File: config.mk
export PLATFORM = asap7
export DESIGN_NAME = pipe_buffer
export DESIGN_NICKNAME = d
export VERILOG_FILES = /design/src/rtl/pipe_pkg.sv /design/src/rtl/pipe_slot.sv /design/src/rtl/pipe_buffer.sv
export SDC_FILE = /design/constraint.sdc
export NUM_CORES = 1
export LEC_CHECK = 0
export ABC_CLOCK_PERIOD_IN_PS = 200
export BUFFER_PORTS_ARGS = -buffer_cell BUFx4_ASAP7_75t_R
export CAP_MARGIN = 20
export CORE_MARGIN = 2.5
export CORE_UTILIZATION = 45
export CORNER = BC
export CTS_CLUSTER_DIAMETER = 50
export CTS_CLUSTER_SIZE = 16
export DETAILED_ROUTE_END_ITERATION = 10
export GPL_ROUTABILITY_DRIVEN = 0
export HOLD_SLACK_MARGIN = 8.0
export PLACE_DENSITY = 0.73
export SLEW_MARGIN = 5
export SYNTH_ARGS = -nofsm -noshare
export SYNTH_HDL_FRONTEND = slang
export SYNTH_HIERARCHICAL = 1
export SYNTH_MINIMUM_KEEP_SIZE = 0
export SYNTH_SLANG_ARGS = --single-unit
File: constraint.sdc
# times in ps, capacitances in fF
create_clock -name clk -period 200 [get_ports clk]
set_input_delay 40 -clock clk [delete_from_list [all_inputs] [get_ports clk]]
set_output_delay 40 -clock clk [all_outputs]
set_load 2 [all_outputs]
File: src/rtl/pipe_pkg.sv
// Shared helpers for the pipe_buffer elastic pipeline register:
// tap slicing and parameter legality.
package pipe_pkg;

  function automatic int tapLsb(input int slot, input int width);
    return slot * width;
  endfunction

  function automatic bit paramsLegal(input int depth, input int width);
    return (depth >= 1) && (width >= 1);
  endfunction

endpackage

File: src/rtl/pipe_slot.sv
// One pipeline slot: a valid flag and payload register with load/clear/hold control.
// Load wins over clear; the payload only changes when an entry is loaded.
module pipe_slot #(
  parameter int WIDTH = 32
) (
  input  logic             clk_i,
  input  logic             rst_ni,
  input  logic             load_i,
  input  logic             clear_i,
  input  logic [WIDTH-1:0] data_i,
  output logic             valid_o,
  output logic [WIDTH-1:0] data_o
);

  logic             valid_q, valid_d;
  logic [WIDTH-1:0] data_q, data_d;

  always_comb begin
    valid_d = valid_q;
    data_d  = data_q;
    if (load_i) begin
      valid_d = 1'b1;
      data_d  = data_i;
    end else if (clear_i) begin
      valid_d = 1'b0;
    end
  end

  always_ff @(posedge clk_i or negedge rst_ni) begin
    if (!rst_ni) begin
      valid_q <= 1'b0;
      data_q  <= '0;
    end else begin
      valid_q <= valid_d;
      data_q  <= data_d;
    end
  end

  assign valid_o = valid_q;
  assign data_o  = data_q;

endmodule

File: src/rtl/pipe_buffer.sv
// Elastic pipeline buffer: DEPTH slots with valid/ready handshake, per-slot flush,
// optional bubble collapsing on stall, and every slot exposed as a tap.
module pipe_buffer
  import pipe_pkg::*;
#(
  parameter int WIDTH    = 32,
  parameter int DEPTH    = 3,
  parameter int COLLAPSE = 1
) (
  input  logic                       clk,
  input  logic                       reset,
  input  logic                       in_valid,
  input  logic [WIDTH-1:0]           in_data,
  output logic                       in_ready,
  output logic                       out_valid,
  output logic [WIDTH-1:0]           out_data,
  input  logic                       out_ready,
  input  logic [DEPTH-1:0]           flush_mask,
  output logic [DEPTH-1:0]           tap_valid,
  output logic [DEPTH*WIDTH-1:0]     tap_data,
  output logic [$clog2(DEPTH+1)-1:0] occupancy
);

  localparam int OCC_W = $clog2(DEPTH + 1);

  if (!paramsLegal(DEPTH, WIDTH)) begin : g_bad_params
    $error("pipe_buffer: DEPTH and WIDTH must both be at least 1");
  end

  logic [DEPTH-1:0] valid_q;
  logic [DEPTH-1:0] valid_d;
  logic [DEPTH-1:0] accept;
  logic [DEPTH-1:0] move;
  logic [DEPTH-1:0] enter;
  logic [DEPTH-1:0] clear;
  logic [WIDTH-1:0] slotData [DEPTH];
  logic [OCC_W-1:0] occ_q, occ_d;
  logic             adv;

  // Acceptance ripples from the output end backwards; in lockstep mode one global advance drives all slots.
  always_comb begin
    logic downstreamAcc;
    adv           = out_ready | ~valid_q[DEPTH-1];
    accept        = '0;
    move          = '0;
    downstreamAcc = out_ready;
    for (int k = DEPTH - 1; k >= 0; k--) begin
      if (COLLAPSE != 0) begin
        move[k]   = valid_q[k] & downstreamAcc;
        accept[k] = ~valid_q[k] | move[k];
      end else begin
        move[k]   = valid_q[k] & adv;
        accept[k] = adv;
      end
      downstreamAcc = accept[k];
    end
  end

  assign in_ready = accept[0] & reset;

  // A flushed entry still moves for acceptance purposes but never lands in the next slot.
  always_comb begin
    enter    = '0;
    clear    = '0;
    valid_d  = '0;
    enter[0] = in_valid & in_ready;
    for (int k = 1; k < DEPTH; k++) begin
      enter[k] = move[k-1] & ~flush_mask[k-1];
    end
    for (int k = 0; k < DEPTH; k++) begin
      clear[k]   = ~enter[k] & (move[k] | flush_mask[k]);
      valid_d[k] = enter[k] | (valid_q[k] & ~move[k] & ~flush_mask[k]);
    end
  end

  always_comb begin
    occ_d = '0;
    for (int k = 0; k < DEPTH; k++) begin
      occ_d = occ_d + OCC_W'(valid_d[k]);
    end
  end

  always_ff @(posedge clk or negedge reset) begin
    if (!reset) begin
      occ_q <= '0;
    end else begin
      occ_q <= occ_d;
    end
  end

  for (genvar g = 0; g < DEPTH; g++) begin : g_slot
    logic [WIDTH-1:0] srcData;
    if (g == 0) begin : g_head
      assign srcData = in_data;
    end else begin : g_body
      assign srcData = slotData[g-1];
    end

    pipe_slot #(.WIDTH(WIDTH)) u_slot (
      .clk_i   (clk),
      .rst_ni  (reset),
      .load_i  (enter[g]),
      .clear_i (clear[g]),
      .data_i  (srcData),
      .valid_o (valid_q[g]),
      .data_o  (slotData[g])
    );

    assign tap_data[tapLsb(g, WIDTH) +: WIDTH] = slotData[g];
  end

  assign out_valid = valid_q[DEPTH-1];
  assign out_data  = slotData[DEPTH-1];
  assign tap_valid = valid_q;
  assign occupancy = occ_q;

endmodule

File: asap7_excerpts/config.mk
# From asap7/config.mk (excerpt)
# A value set with ?= is a default, which the design's own settings replace.
export DONT_USE_CELLS          = *x1p*_ASAP7* *xp*_ASAP7*
export DONT_USE_CELLS          += SDF* ICG*
export PLACE_DENSITY ?= 0.60
export MIN_ROUTING_LAYER       ?= M2
export MIN_CLK_ROUTING_LAYER   ?= M4
export MAX_ROUTING_LAYER       ?= M7
File: asap7_excerpts/tech.lef
# From asap7/lef/asap7_tech_1x_201209.lef (excerpt)
LAYER M1
  TYPE ROUTING ;
  DIRECTION VERTICAL ;
  PITCH 0.036 ;
  WIDTH 0.018 ;
END M1
LAYER M2
  TYPE ROUTING ;
  DIRECTION HORIZONTAL ;
  WIDTH 0.018 ;
  PITCH 0.045 0.036 ;
END M2
LAYER M3
  TYPE ROUTING ;
  DIRECTION VERTICAL ;
  PITCH 0.036 ;
  WIDTH 0.018 ;
END M3
LAYER M4
  TYPE ROUTING ;
  DIRECTION HORIZONTAL ;
  PITCH 0.048 ;
  WIDTH 0.024 ;
END M4
LAYER M5
  TYPE ROUTING ;
  DIRECTION VERTICAL ;
  PITCH 0.048 ;
  WIDTH 0.024 ;
END M5
LAYER M6
  TYPE ROUTING ;
  DIRECTION HORIZONTAL ;
  PITCH 0.064 ;
  WIDTH 0.032 ;
END M6
LAYER M7
  TYPE ROUTING ;
  DIRECTION VERTICAL ;
  PITCH 0.064 ;
  WIDTH 0.032 ;
  TYPE ROUTING ;
  DIRECTION VERTICAL ;
END M7
# From asap7/lef/asap7sc7p5t_28_R_1x_220121a.lef (excerpt)
SITE asap7sc7p5t
  CLASS CORE ;
  SIZE 0.054 BY 0.270 ;
END asap7sc7p5t
File: asap7_excerpts/setRC.tcl
# From asap7/setRC.tcl (excerpt)
# kohm/um and fF/um, for estimates until the routed wires are extracted.
set_layer_rc -layer M2 -resistance 4.62311E-02 -capacitance 1.84542E-01
set_layer_rc -layer M3 -resistance 3.63251E-02 -capacitance 1.53955E-01
set_layer_rc -layer M4 -resistance 2.03083E-02 -capacitance 1.89434E-01
set_layer_rc -layer M5 -resistance 1.93005E-02 -capacitance 1.71593E-01
set_layer_rc -layer M6 -resistance 1.18619E-02 -capacitance 1.76146E-01
set_layer_rc -layer M7 -resistance 1.25311E-02 -capacitance 1.47030E-01
set_wire_rc -signal -resistance 3.23151E-02 -capacitance 1.73323E-01
set_wire_rc -clock -resistance 5.13971E-02 -capacitance 1.44549E-01
File: asap7_excerpts/cells.lib
/* Excerpt of the cell library that the flow read, with its values unchanged. It holds, for a
   selection of cell families, the type with the most total area after synthesis (run 1). It also
   covers part of the worst setup path after synthesis (run 1). Delay tables are given for some arcs
   of that path, cut to the rows and columns near its slews and loads. Where several tables fit an
   arc's edges, the slowest sets its delay; tables that set no delay on this path are left out. The
   other tables are samples, cut to their first index points. Units and nominal conditions, the same
   in each file, are given once. Everything else is left out. */
/* asap7/lib/NLDM/asap7sc7p5t_AO_RVT_FF_nldm_211120.lib.gz */
library (asap7sc7p5t_AO_RVT_FF_nldm_211120) {
  delay_model : table_lookup;
  capacitive_load_unit (1,ff);
  leakage_power_unit : "1pW";
  time_unit : "1ps";
  voltage_unit : "1V";
  nom_temperature : 0;
  nom_voltage : 0.77;
  operating_conditions (PVT_0P77V_0C) {
    process : 1;
    temperature : 0;
    voltage : 0.77;
  }
  cell (AO21x2_ASAP7_75t_R) {
    area : 0.10206;
    leakage_power () {
      value : 117.924;
    }
    pin (Y) {
      direction : output;
      function : "(A1 * A2) + (B)";
      max_capacitance : 92.16;
    }
    pin (A1) {
      direction : input;
      capacitance : 0.619635;
    }
    pin (A2) {
      direction : input;
      capacitance : 0.635558;
    }
    pin (B) {
      direction : input;
      capacitance : 0.635811;
    }
  }
}
/* asap7/lib/NLDM/asap7sc7p5t_INVBUF_RVT_FF_nldm_220122.lib.gz */
library (asap7sc7p5t_INVBUF_RVT_FF_nldm_211120) {
  lu_table_template (delay_template_7x7_x1) {
    variable_1 : input_net_transition;
    variable_2 : total_output_net_capacitance;
  }
  cell (BUFx2_ASAP7_75t_R) {
    area : 0.0729;
    leakage_power () {
      value : 86.9786;
    }
    pin (Y) {
      direction : output;
      function : "A";
      max_capacitance : 92.16;
    }
    pin (A) {
      direction : input;
      capacitance : 0.577042;
    }
  }
  cell (INVx1_ASAP7_75t_R) {
    area : 0.04374;
    leakage_power () {
      value : 32.6162;
    }
    pin (Y) {
      direction : output;
      function : "!A";
      max_capacitance : 46.08;
      timing () {
        related_pin : "A";
        timing_sense : negative_unate;
        timing_type : combinational;
        cell_rise (delay_template_7x7_x1) {
          index_1 ("10, 20, 40");
          index_2 ("0.72, 1.44, 2.88, 5.76, 11.52");
          values ( \
            "6.61307, 8.77241, 12.5882, 20.1878, 35.2695", \
            "8.68634, 11.5546, 16.0743, 23.6779, 38.7117", \
            "11.5826, 15.3862, 21.4407, 30.6086, 45.8807" \
          );
        }
      }
    }
    pin (A) {
      direction : input;
      capacitance : 0.683716;
    }
  }
}
/* asap7/lib/NLDM/asap7sc7p5t_SIMPLE_RVT_FF_nldm_211120.lib.gz */
library (asap7sc7p5t_SIMPLE_RVT_FF_nldm_250407) {
  lu_table_template (delay_template_7x7) {
    variable_1 : input_net_transition;
    variable_2 : total_output_net_capacitance;
  }
  cell (AND2x2_ASAP7_75t_R) {
    area : 0.08748;
    cell_leakage_power : 91.3895;
    leakage_power () {
      value : 91.3895;
    }
    pin (Y) {
      direction : output;
      function : "(A * B)";
      max_capacitance : 92.16;
    }
    pin (A) {
      direction : input;
      capacitance : 0.565527;
    }
    pin (B) {
      direction : input;
      capacitance : 0.577011;
    }
  }
  cell (FAx1_ASAP7_75t_R) {
    area : 0.20412;
    pin (CON) {
      direction : output;
      function : "(!A * !B) + (!A * !CI) + (!B * !CI)";
      max_capacitance : 46.08;
    }
    pin (SN) {
      direction : output;
      function : "(A * B * !CI) + (A * !B * CI) + (!A * B * CI) + (!A * !B * !CI)";
      max_capacitance : 46.08;
      timing () {
        related_pin : "CI";
        timing_sense : positive_unate;
        timing_type : combinational;
        when : "(!A * B)";
        cell_fall (delay_template_7x7) {
          index_1 ("10, 20");
          index_2 ("0.72, 1.44");
          values ( \
            "27.638, 36.8233", \
            "30.5261, 39.8049" \
          );
        }
      }
    }
    pin (A) {
      direction : input;
      capacitance : 2.04328;
    }
    pin (B) {
      direction : input;
      capacitance : 2.24198;
    }
    pin (CI) {
      direction : input;
      capacitance : 1.65129;
    }
  }
  cell (NOR2x1_ASAP7_75t_R) {
    area : 0.08748;
    pin (Y) {
      direction : output;
      function : "(!A * !B)";
      max_capacitance : 46.08;
      timing () {
        related_pin : "A";
        timing_sense : negative_unate;
        timing_type : combinational;
        cell_fall (delay_template_7x7) {
          index_1 ("10, 20, 40");
          index_2 ("5.76, 11.52, 23.04");
          values ( \
            "20.5226, 33.9263, 60.629", \
            "23.7075, 37.1277, 63.8568", \
            "29.9675, 43.6113, 70.3589" \
          );
        }
      }
    }
    pin (A) {
      direction : input;
      capacitance : 1.08944;
    }
    pin (B) {
      direction : input;
      capacitance : 1.10419;
    }
  }
}
/* asap7/lib/NLDM/asap7sc7p5t_SEQ_RVT_FF_nldm_220123.lib */
library (asap7sc7p5t_SEQ_RVT_FF_nldm_220123) {
  lu_table_template (delay_template_7x7) {
    variable_1 : input_net_transition;
    variable_2 : total_output_net_capacitance;
  }
  power_lut_template (passive_power_template_7x1) {
    variable_1 : input_transition_time;
  }
  cell (DFFASRHQNx1_ASAP7_75t_R) {
    area : 0.37908;
    leakage_power () {
      value : 190.671;
    }
    pin (QN) {
      direction : output;
      function : "IQN";
      max_capacitance : 46.08;
      timing () {
        related_pin : "CLK";
        timing_sense : non_unate;
        timing_type : rising_edge;
        cell_fall (delay_template_7x7) {
          index_1 ("5, 10, 20");
          index_2 ("0.72, 1.44, 2.88, 5.76");
          values ( \
            "36.5224, 40.4407, 46.7566, 56.3899", \
            "38.0546, 41.9779, 48.2945, 57.9249", \
            "40.8568, 44.7739, 51.0991, 60.73" \
          );
        }
      }
    }
    pin (CLK) {
      direction : input;
      capacitance : 0.503152;
      internal_power () {
        when : "(!D * !RESETN * !SETN * !QN)";
        rise_power (passive_power_template_7x1) {
          index_1 ("5, 10, 20");
          values ( \
            "0.3345, 0.32966, 0.324972" \
          );
        }
      }
    }
    pin (D) {
      direction : input;
      capacitance : 0.623429;
    }
    pin (RESETN) {
      direction : input;
      capacitance : 0.802909;
    }
    pin (SETN) {
      direction : input;
      capacitance : 1.16446;
    }
    ff (IQN,IQNN) {
      clear : "!SETN";
      clocked_on : "CLK";
      next_state : "!D";
      preset : "!RESETN";
    }
  }
}
Yosys cells after proc, flatten, opt, wreduce, memory -nomap -nowiden
Index checks and enable logic that the tools add are counted.

Register bits after elaboration: 101. Word-level logic and storage cells: 55.

$add $sub $neg: 2. Multiplexer cells: 6. Bitwise logic cells: 37. Reduce and logical (&&, ||, !) cells: 3.

Operator list (number): 1-bit AND (16); 1-bit NOT (12); 1-bit bitwise OR (9); 1-bit two-way mux (6); 2-bit nonzero test (3); 1-bit by 1-bit adder with 2-bit output (1); 2-bit by 1-bit adder with 2-bit output (1).

Logic depth before layout (Yosys ltp)
Gate-level depths: netlist (run 1).

Depth after elaboration: 12. Mapped depth: 6. Mapped depth without buffers: 6.

Modules after synthesis
The synthesis (run 1) kept the hierarchy.

Modules (own cells, without submodules): pipe_slot (instances 3, cells each 139, area an instance 20.922 um^2, sequential area each 12.510 um^2); pipe_buffer (instances 1, cells each 67, area an instance 5.876 um^2, sequential area each 0.758 um^2).

Worst setup path before layout (run 1)
No wires, ideal clock.

Kind: reg2reg. From: register g_slot[2].u_slot.valid_q. To: register occ_q[0], in the netlist occupancy[0]. Data arrival time: 183.3 ps. Data required time: 185.1 ps. Slack: 1.7 ps. Cell stages (with the launch flop): 7. Path buffers: 0. Clock period less this slack: 198.3 ps. Cells stage by stage: DFFASRHQNx1 -> INVx1 -> AND3x4 -> NOR2x1 -> AO21x1 -> FAx1 -> INVx1.

Elaborated cells on any way between the ends: 25. Classes of those cells: 2 x add/sub; 23 x bitwise.

RTL lines: start: declaration (line pipe_slot.sv:15) `logic valid_q, valid_d;`; start signal: assignment (line pipe_slot.sv:34) `valid_q <= valid_d;`; 1-bit AND / 1-bit NOT (equally long branches) (line pipe_buffer.sv:49, pipe_buffer.sv:50); 1-bit bitwise OR (*) (line pipe_buffer.sv:50) `accept[k] = ~valid_q[k] | move[k];`; 1-bit AND (*) (line pipe_buffer.sv:49) `move[k] = valid_q[k] & downstreamAcc;`; 1-bit bitwise OR (*) (line pipe_buffer.sv:50); 1-bit AND (*) (line pipe_buffer.sv:49); 1-bit AND (*) (line pipe_buffer.sv:68) `enter[k] = move[k-1] & ~flush_mask[k-1];`; named net enter[1] (line pipe_buffer.sv:34) `logic [DEPTH-1:0] enter;`; 1-bit bitwise OR (*) (line pipe_buffer.sv:72) `valid_d[k] = enter[k] | (valid_q[k] & ~move[k] & ~flush_mask[k]);`; 1-bit by 1-bit adder with 2-bit output (*) (line pipe_buffer.sv:79) `occ_d = occ_d + OCC_W'(valid_d[k]);`; 2-bit by 1-bit adder with 2-bit output (*) (line pipe_buffer.sv:79); named net occ_d[0] (line pipe_buffer.sv:37) `logic [OCC_W-1:0] occ_q, occ_d;`; end signal: assignment (line pipe_buffer.sv:85) `occ_q <= '0;`; end signal: assignment (line pipe_buffer.sv:87) `occ_q <= occ_d;`; end: declaration (line pipe_buffer.sv:37).

Mark *: on every way through the listed nets, which the timed path passes. The rest lies on a longest branch. A chain may end at the register's enable or synchronous reset.

Final worst setup path (run 1)
From: register g_slot[2].u_slot.valid_q. To: output port in_ready.

Word-level cells in the longest chain between the ends: 7. Elaborated cells on any way between the ends: 8. Classes of those cells: 8 x bitwise.

Ends and longest elaborated chain: 1-bit AND / 1-bit NOT (equally long branches) (line pipe_buffer.sv:49, pipe_buffer.sv:50); 1-bit bitwise OR (*) (line pipe_buffer.sv:50); 1-bit AND (*) (line pipe_buffer.sv:49); 1-bit bitwise OR (*) (line pipe_buffer.sv:50); 1-bit AND (*) (line pipe_buffer.sv:49); 1-bit bitwise OR (*) (line pipe_buffer.sv:50); 1-bit AND (*) (line pipe_buffer.sv:59) `assign in_ready = accept[0] & reset;`; end: declaration (line pipe_buffer.sv:14) `output logic in_ready,`.

Every way passes the cells marked *; elsewhere a longest branch is shown, timed or not.

Cells and area after synthesis (run 1), for the excerpt's cell types
Cells by type: DFFASRHQNx1 (number 101, total area 38.287 um^2); AO21x2 (number 90, total area 9.185 um^2); AND2x2 (number 98, total area 8.573 um^2); INVx1 (number 107, total area 4.680 um^2); BUFx2 (number 33, total area 2.406 um^2); NOR2x1 (number 3, total area 0.262 um^2); FAx1 (number 1, total area 0.204 um^2); other types (12) (number 51, total area 5.045 um^2); all cells (number 484, total area 68.643 um^2).

Cell delays on the worst setup path before layout (run 1)
No wires, ideal clock.

Kind: reg2reg. Clock arrival at the launching flip-flop: 0.0 ps.

Arc by arc: DFFASRHQNx1 (timing arc CLK->QN, edge in and out rise->fall, slew at the input 0.0 ps, output load 1.91 fF, arc delay 41.0 ps, arrival at the output 41.0 ps); INVx1 (timing arc A->Y, edge in and out fall->rise, slew at the input 21.6 ps, output load 6.49 fF, arc delay 26.1 ps, arrival at the output 67.1 ps); AND3x4 (timing arc B->Y, edge in and out rise->rise, slew at the input 41.5 ps, output load 4.99 fF, arc delay 29.1 ps, arrival at the output 96.2 ps); NOR2x1 (timing arc A->Y, edge in and out rise->fall, slew at the input 14.3 ps, output load 7.69 fF, arc delay 26.4 ps, arrival at the output 122.6 ps); AO21x1 (timing arc B->Y, edge in and out fall->fall, slew at the input 42.5 ps, output load 1.65 fF, arc delay 24.6 ps, arrival at the output 147.2 ps); FAx1 (timing arc CI->SN, edge in and out fall->fall, slew at the input 12.3 ps, output load 0.68 fF, arc delay 27.8 ps, arrival at the output 175.0 ps); INVx1 (timing arc A->Y, edge in and out fall->rise, slew at the input 20.1 ps, output load 0.62 fF, arc delay 8.3 ps, arrival at the output 183.3 ps).

Data arrival time: 183.3 ps. Data required time: 185.1 ps. Slack: 1.7 ps.

==> flow_summary_export.csv, run 1 <==
group,metric,value,unit
detailed_routing,m3_length,751,µm
logic_synthesis,yosys-top-cells-area,"DFFASRHQNx1, AO21x2, AND2x2, INVx1, BUFx2",
logic_synthesis,yosys.cell_count.top_type,"INVx1",
timing,max_freq,4890,MHz
detailed_routing,post-route-drc-count,0,
clock_network,clkLatencyLatePin,49,ps
logic_synthesis,syn-mean-instance-area,0.142,µm²
logic_synthesis,ys_types,19,
detailed_routing,wl_per_cell,2.14,µm
cells_and_area,area_growth,34.5,%
logic_synthesis,synthFlopType,"DFFASRHQNx1",
setup_path,worstPathRequired,160,ps
cells_and_area,nFillCells,799,
global_routing,grt.total_usage,0.0704,
clock_network,numCtsBuffers,9,
job,drv_cap,0,
logic_synthesis,yosys-top-cells-count,"INVx1, DFFASRHQNx1, AND2x2, AO21x2, BUFx2",
logic_synthesis,yosysTopAreaCell,"DFFASRHQNx1",
clock_network,cts_tree,"done",
timing,grt_setup_unrepaired,"yes",
detailed_routing,wl_m4,280,µm
setup_path,critPathArrivalTime,164,ps
setup_path,cp-end-kind,"output pin",
die,start_util,0.459,
power_and_ir_drop,power.total,0.00300,W
placed_design,hpwl,1390,µm
setup_path,worstSetupStartpointType,"flop",
cells_and_area,regArea,38.3,µm²
cells_and_area,final_core_util,0.617,
timing,slew_viol_final,0,
die,die_h,17.4,µm
placed_design,dpl.cell_count,804,
die,rows,45,
placed_design,io_buffers,173,
cells_and_area,antenna_cells,0,
clock_network,cts_root_buffer,"BUFx4",
setup_path,crit_type,"reg2out",
setup_path,r2r-start,"g_slot[2].u_slot/valid_o$_DFFE_PN0P_",
clock_network,path_clk_slew,21,ps
setup_path,r2r_setup_slack,6,ps
die,core-area,150,µm²
clock_network,postCtsHoldBufs,0,
detailed_routing,drt-initial-drc-count,147,
logic_synthesis,yosysWarnings,35,
outcome,violations,"negative setup slack",
clock_network,cts_buffer_depth,2,
timing,finalHoldViolCount,0,
timing,finalWorstSetupSlack,-4.39,ps
setup_path,crit_fanout,2,
timing,tightest_slew,187,ps
global_routing,grt_max_degree,102,
setup_path,rr_worst_depth,7,
timing,finalSetupViolations,1,
logic_synthesis,syn_area,68.6,µm²
detailed_routing,drt_wl_total,1760,µm
global_routing,grt_pass1_wl,2630,µm
cells_and_area,final_nets,770,
die,io_pins,174,
die,die_x,17.4,µm
logic_synthesis,async_flop_share,1.00,
detailed_routing,ant_nets,0,
die,dieArea,301,µm²
clock_network,htree_levels,3,
setup_path,regToRegEndpoint,"g_slot[2].u_slot/data_o[4]$_DFFE_PN0P_",
logic_synthesis,synth_cells,484,
logic_synthesis,ys_seq_area_frac,0.558,
detailed_routing,routed-via-count,4832,
cells_and_area,multi_input_area,20.8,µm²
timing,relSlewSlack,0.416,
power_and_ir_drop,power_density,32500,nW/µm²
detailed_routing,wl_m2,604,µm
global_routing,grt_pass1_vias,4461,
logic_synthesis,synth.top_cell.area_share,0.558,
detailed_routing,drt_pass1_iterations,3,
outcome,outcome,"complete, but fails checks",
power_and_ir_drop,power.leakage,46.0,nW
power_and_ir_drop,ir_worst_vdd,0.00678,V
cells_and_area,layout.cells.non_filler,824,
detailed_routing,via_per_inst,5.86,
timing,tns,-4.39,ps
global_routing,gr-total-overflow,0,
timing,timing.final.crit_share,1.02,
clock_network,clock-sinks,101,
timing,skew,3.51,ps
logic_synthesis,ys_ff_latch,101,
worst_hold_path,hp-class,"in2async",
timing,fin_crit,204,ps
cells_and_area,drive_gt1_frac,0.546,
[layer usage]
metal / part of all wire / vias to the layer above / global-route usage
M5: 0.070 / 0 / 0.0332
M7: 0 / - / 0
M1: - / 1789 / -
M6: 0 / 0 / 0
M4: 0.16 / 102 / 0.0494
M3: 0.43 / 365 / 0.124
M2: 0.34 / 2576 / 0.144
[worst max-delay path by stage]
| stage | endpoint | slack (ps) | from | cells past startpoint |
|---|---|---|---|---|
| 2_1_floorplan | occupancy[0]$_DFF_PN0_ | 2 | g_slot[2].u_slot/valid_o$_DFFE_PN0P_ | 6 |
| 3_3_place_gp | occupancy[0]$_DFF_PN0_ | 12 | g_slot[2].u_slot/valid_o$_DFFE_PN0P_ | 6 |
| 3_5_place_dp | occupancy[0]$_DFF_PN0_ | 9 | g_slot[2].u_slot/valid_o$_DFFE_PN0P_ | 6 |
| 4_1_cts | in_ready | -6 | g_slot[1].u_slot/valid_o$_DFFE_PN0P_ | 5 |
| 5_1_grt | in_ready | -11 | g_slot[2].u_slot/valid_o$_DFFE_PN0P_ | 5 |
| 6_report | in_ready | -4 | g_slot[2].u_slot/valid_o$_DFFE_PN0P_ | 5 |
[critical path: stages (launching register included)]
cell	delay, ps
DFFASRHQNx1	48
INVx2	10
AND3x4	21
AND2x4	15
NOR2x2	7
BUFx6f	13
[final cells by class]
cell class / count / area share
multi-input cells: 217 / 0.226
flip-flops and latches: 101 / 0.415
repair buffers: 189 / 0.209
tie cells: 101 / 0.0479
well taps: 90 / 0.0284
inverters: 111 / 0.0542
clock buffers: 15 / 0.0202
[sequential cells by signal, summed over array words and instances (netlist names)]
register	cells
g_slot.u_slot/valid_o	3
occupancy	2
g_slot.u_slot/data_o	96
[logic make-up (layout without fill, tap and decap cells)]
kind of cell    after synthesis  after routing  share of synthesized area
buf+inv                     162            315                      0.138
other cells                   4            101                    0.00255
simple gates                109            109                      0.141
compound gates              107            107                      0.158
fa+ha+maj                     1              1                    0.00297
flops                       101            101                      0.558
[power breakdown]
part | leakage, nW | internal, W | total [W] | switching (W)
combinational | 33.3 | 0.000833 | 0.00151 | 0.000679
clock | 1.49 | 0.000226 | 0.000464 | 0.000237
sequential | 11.2 | 0.000956 | 0.00102 | 0.0000671
[stage by stage]
step	worst slack, ps	hold slack [ps]	instance area, µm²
final	-4.39	10.5	92.3
after global routing	-11.3	9.59	92.3
after CTS	-6.06	10.6	92.3
after detailed placement	8.59	38.6	89.8
after global placement	12.5	38.1	89.8
after floorplan	1.75	23.1	72.9
[layout by cell type (no fill, tap or decap), types with 2 or more instances in the layout]
cell,n
AND2x2,97
AND3x1,2
AO21x1,11
AO21x2,90
AOI21x1,2
BUFx3,13
BUFx4,181
BUFx6f,4
BUFx8,5
DFFASRHQNx1,101
INVx1,105
INVx2,2
INVx3,4
NAND2x1,4
NOR2x1,2
OAI21x1,3
TIEHIx1,101
[what timing repair did]
item	in CTS	in global routing
setup buffers	5	0
resized for setup	6	0
pin swaps	1	1
setup endpoints to repair	1	1
(Power assumes the default switching activity.)
==> inputs of run 2 (changes only) <==
--- a/config.mk
+++ b/config.mk
@@ -9,14 +9,14 @@
 export BUFFER_PORTS_ARGS = -buffer_cell BUFx4_ASAP7_75t_R
 export CAP_MARGIN = 20
 export CORE_MARGIN = 2.5
-export CORE_UTILIZATION = 45
+export CORE_UTILIZATION = 35
 export CORNER = BC
 export CTS_CLUSTER_DIAMETER = 50
 export CTS_CLUSTER_SIZE = 16
 export DETAILED_ROUTE_END_ITERATION = 10
 export GPL_ROUTABILITY_DRIVEN = 0
 export HOLD_SLACK_MARGIN = 8.0
-export PLACE_DENSITY = 0.73
+export PLACE_DENSITY = 0.6
 export SLEW_MARGIN = 5
 export SYNTH_ARGS = -nofsm -noshare
 export SYNTH_HDL_FRONTEND = slang
==> run 2 against run 1 <==
The run still ends with negative setup slack unresolved. Hold slack better by 0.87 ps. Count of clock-buffer cells in the layout down 2. Non-clock buffer count up 2. Design area up 1.3%. Final cell count up 1.9%. Critical endpoint unchanged. Largest cell class unchanged.
==> flow_summary_export.csv, run 2 (synthesized netlist as in run 1, its figures left out) <==
group,metric,value,unit
detailed_routing,routed-via-count,4725,
cells_and_area,area_growth,36.2,%
detailed_routing,ant_nets,0,
power_and_ir_drop,power.leakage,47.1,nW
global_routing,grt_pass1_vias,4443,
clock_network,clkLatencyLatePin,50,ps
die,io_pins,174,
timing,relSlewSlack,0.505,
placed_design,hpwl,1450,µm
power_and_ir_drop,power_density,32700,nW/µm²
placed_design,place_ws,5.91,ps
global_routing,gr-total-overflow,0,
setup_path,cp-end-kind,"output pin",
cells_and_area,antenna_cells,0,
detailed_routing,post-route-drc-count,0,
detailed_routing,drt_pass1_iterations,4,
timing,max_freq,4820,MHz
timing,finalHoldViolCount,0,
setup_path,regToRegEndpoint,"g_slot[0].u_slot/data_o[9]$_DFFE_PN0P_",
worst_hold_path,whs_endpoint,"g_slot[2].u_slot/valid_o$_DFFE_PN0P_",
timing,slew_viol_final,0,
detailed_routing,wl_m4,269,µm
clock_network,path_clk_slew,22,ps
die,rows,51,
clock_network,htree_levels,3,
detailed_routing,wl_m2,656,µm
die,die_x,19.0,µm
detailed_routing,m3_length,794,µm
cells_and_area,nFillCells,1048,
cells_and_area,final_nets,773,
setup_path,worstSetupStartpointType,"flop",
cells_and_area,mostFrequentLayoutCells,"BUFx4, INVx1, DFFASRHQNx1, TIEHIx1, AND2x2",
outcome,outcome,"complete, but fails checks",
setup_path,crit_fanout,2,
clock_network,cts_tree,"done",
clock_network,cts_buffer_depth,2,
setup_path,critPathArrivalTime,168,ps
global_routing,grt_max_degree,102,
setup_path,r2r-start,"g_slot[1].u_slot/valid_o$_DFFE_PN0P_",
detailed_routing,via_per_inst,5.63,
cells_and_area,largest_register_ffs,96,
worst_hold_path,hold_depth,4,
global_routing,grt.total_usage,0.0597,
detailed_routing,wl_per_cell,2.18,µm
cells_and_area,final_common_cell,"BUFx4",
worst_hold_path,hp-class,"in2reg",
clock_network,numCtsBuffers,9,
timing,tightest_slew,158,ps
detailed_routing,drt-initial-drc-count,66,
die,dieArea,361,µm²
clock_network,clock-sinks,101,
detailed_routing,drt_wl_total,1830,µm
timing,finalSetupViolations,1,
power_and_ir_drop,ir_worst_vdd,0.00649,V
cells_and_area,stdcell_area,93.5,µm²
die,core-area,192,µm²
timing,grt_setup_unrepaired,"yes",
placed_design,io_buffers,173,
die,die_h,19.0,µm
placed_design,dpl-instance-area,90.4,µm²
die,start_util,0.358,
timing,fin_crit,208,ps
setup_path,worstPathRequired,160,ps
job,drv_cap,0,
cells_and_area,drive_gt1_frac,0.551,
setup_path,crit_type,"reg2out",
setup_path,rr_worst_depth,7,
setup_path,r2r_setup_slack,5,ps
timing,finalWorstSetupSlack,-7.52,ps
global_routing,grt_pass1_wl,2680,µm
timing,timing.final.crit_share,1.04,
clock_network,cts_root_buffer,"BUFx4",
outcome,violations,"negative setup slack",
worst_hold_path,hp-start,"flush_mask[2]",
timing,skew,4.24,ps
-- run 2: final cells by class --
cell class	instances	area, µm²	area share
Tap cell	102	2.97	0.0318
Timing Repair inverter	1	0.0583	0.000624
Timing Repair Buffer	191	19.7	0.211
Inverter	111	5.04	0.0540
Clock buffer	13	1.85	0.0198
Multi-Input combinational cell	217	20.9	0.224
Tie cell	101	4.42	0.0473
Sequential cell	101	38.3	0.410
Clock inverter	3	0.262	0.00281
-- run 2: report_power, final --
part           internal (W)  total [W]  switching (W)
Combinational      0.000843    0.00152       0.000680
Sequential         0.000955    0.00102      0.0000656
Clock              0.000253   0.000513       0.000261
Total               0.00205    0.00306        0.00101
-- run 2: worst max-delay path: stages (launching register included) --
cell and delay [ps]:
DFFASRHQNx1 50, INVx2 11, AND3x4 21, AND2x4 15, NOR2x2 7, BUFx6f 13
-- run 2: layer usage --
metal,GRT usage,share of wire,vias to the layer above
M6,0,0,0
M1,-,-,1796
M4,0.0466,0.15,96
M2,0.117,0.36,2549
M3,0.109,0.43,284
M7,0,0,-
M5,0.0243,0.060,0
-- run 2: how the worst max path moves through the flow --
stage,slack (ps),end,depth (start not counted),from
2_1_floorplan,2,occupancy[0]$_DFF_PN0_,6,g_slot[2].u_slot/valid_o$_DFFE_PN0P_
3_3_place_gp,9,g_slot[0].u_slot/data_o[16]$_DFFE_PN0P_,7,out_ready
3_5_place_dp,6,g_slot[0].u_slot/data_o[15]$_DFFE_PN0P_,6,g_slot[1].u_slot/valid_o$_DFFE_PN0P_
4_1_cts,-8,in_ready,5,g_slot[2].u_slot/valid_o$_DFFE_PN0P_
5_1_grt,-15,in_ready,5,g_slot[1].u_slot/valid_o$_DFFE_PN0P_
6_report,-8,in_ready,5,g_slot[1].u_slot/valid_o$_DFFE_PN0P_
-- run 2: per-stage QoR --
stage	hold WS (ps)	TNS [ps]	power, W	std cells	util
2_1_floorplan	23.1	0	0.00192	581	-
3_3_place_gp	38.4	0	0.00256	817	0.471
3_5_place_dp	39.0	0	0.00257	817	0.471
4_1_cts	9.37	-7.73	0.00309	838	0.485
5_1_grt	8.74	-18.9	0.00317	840	0.487
6_report	11.3	-7.52	0.00306	840	0.487
-- run 2: repair_timing --
item / 4_1_cts / 5_1_grt
pin swaps: 1 / 0
setup endpoints to repair: 1 / 51
cloned: 0 / 1
setup buffers: 5 / 1
gates resized for setup: 4 / 11
hold buffers: 0 / 0
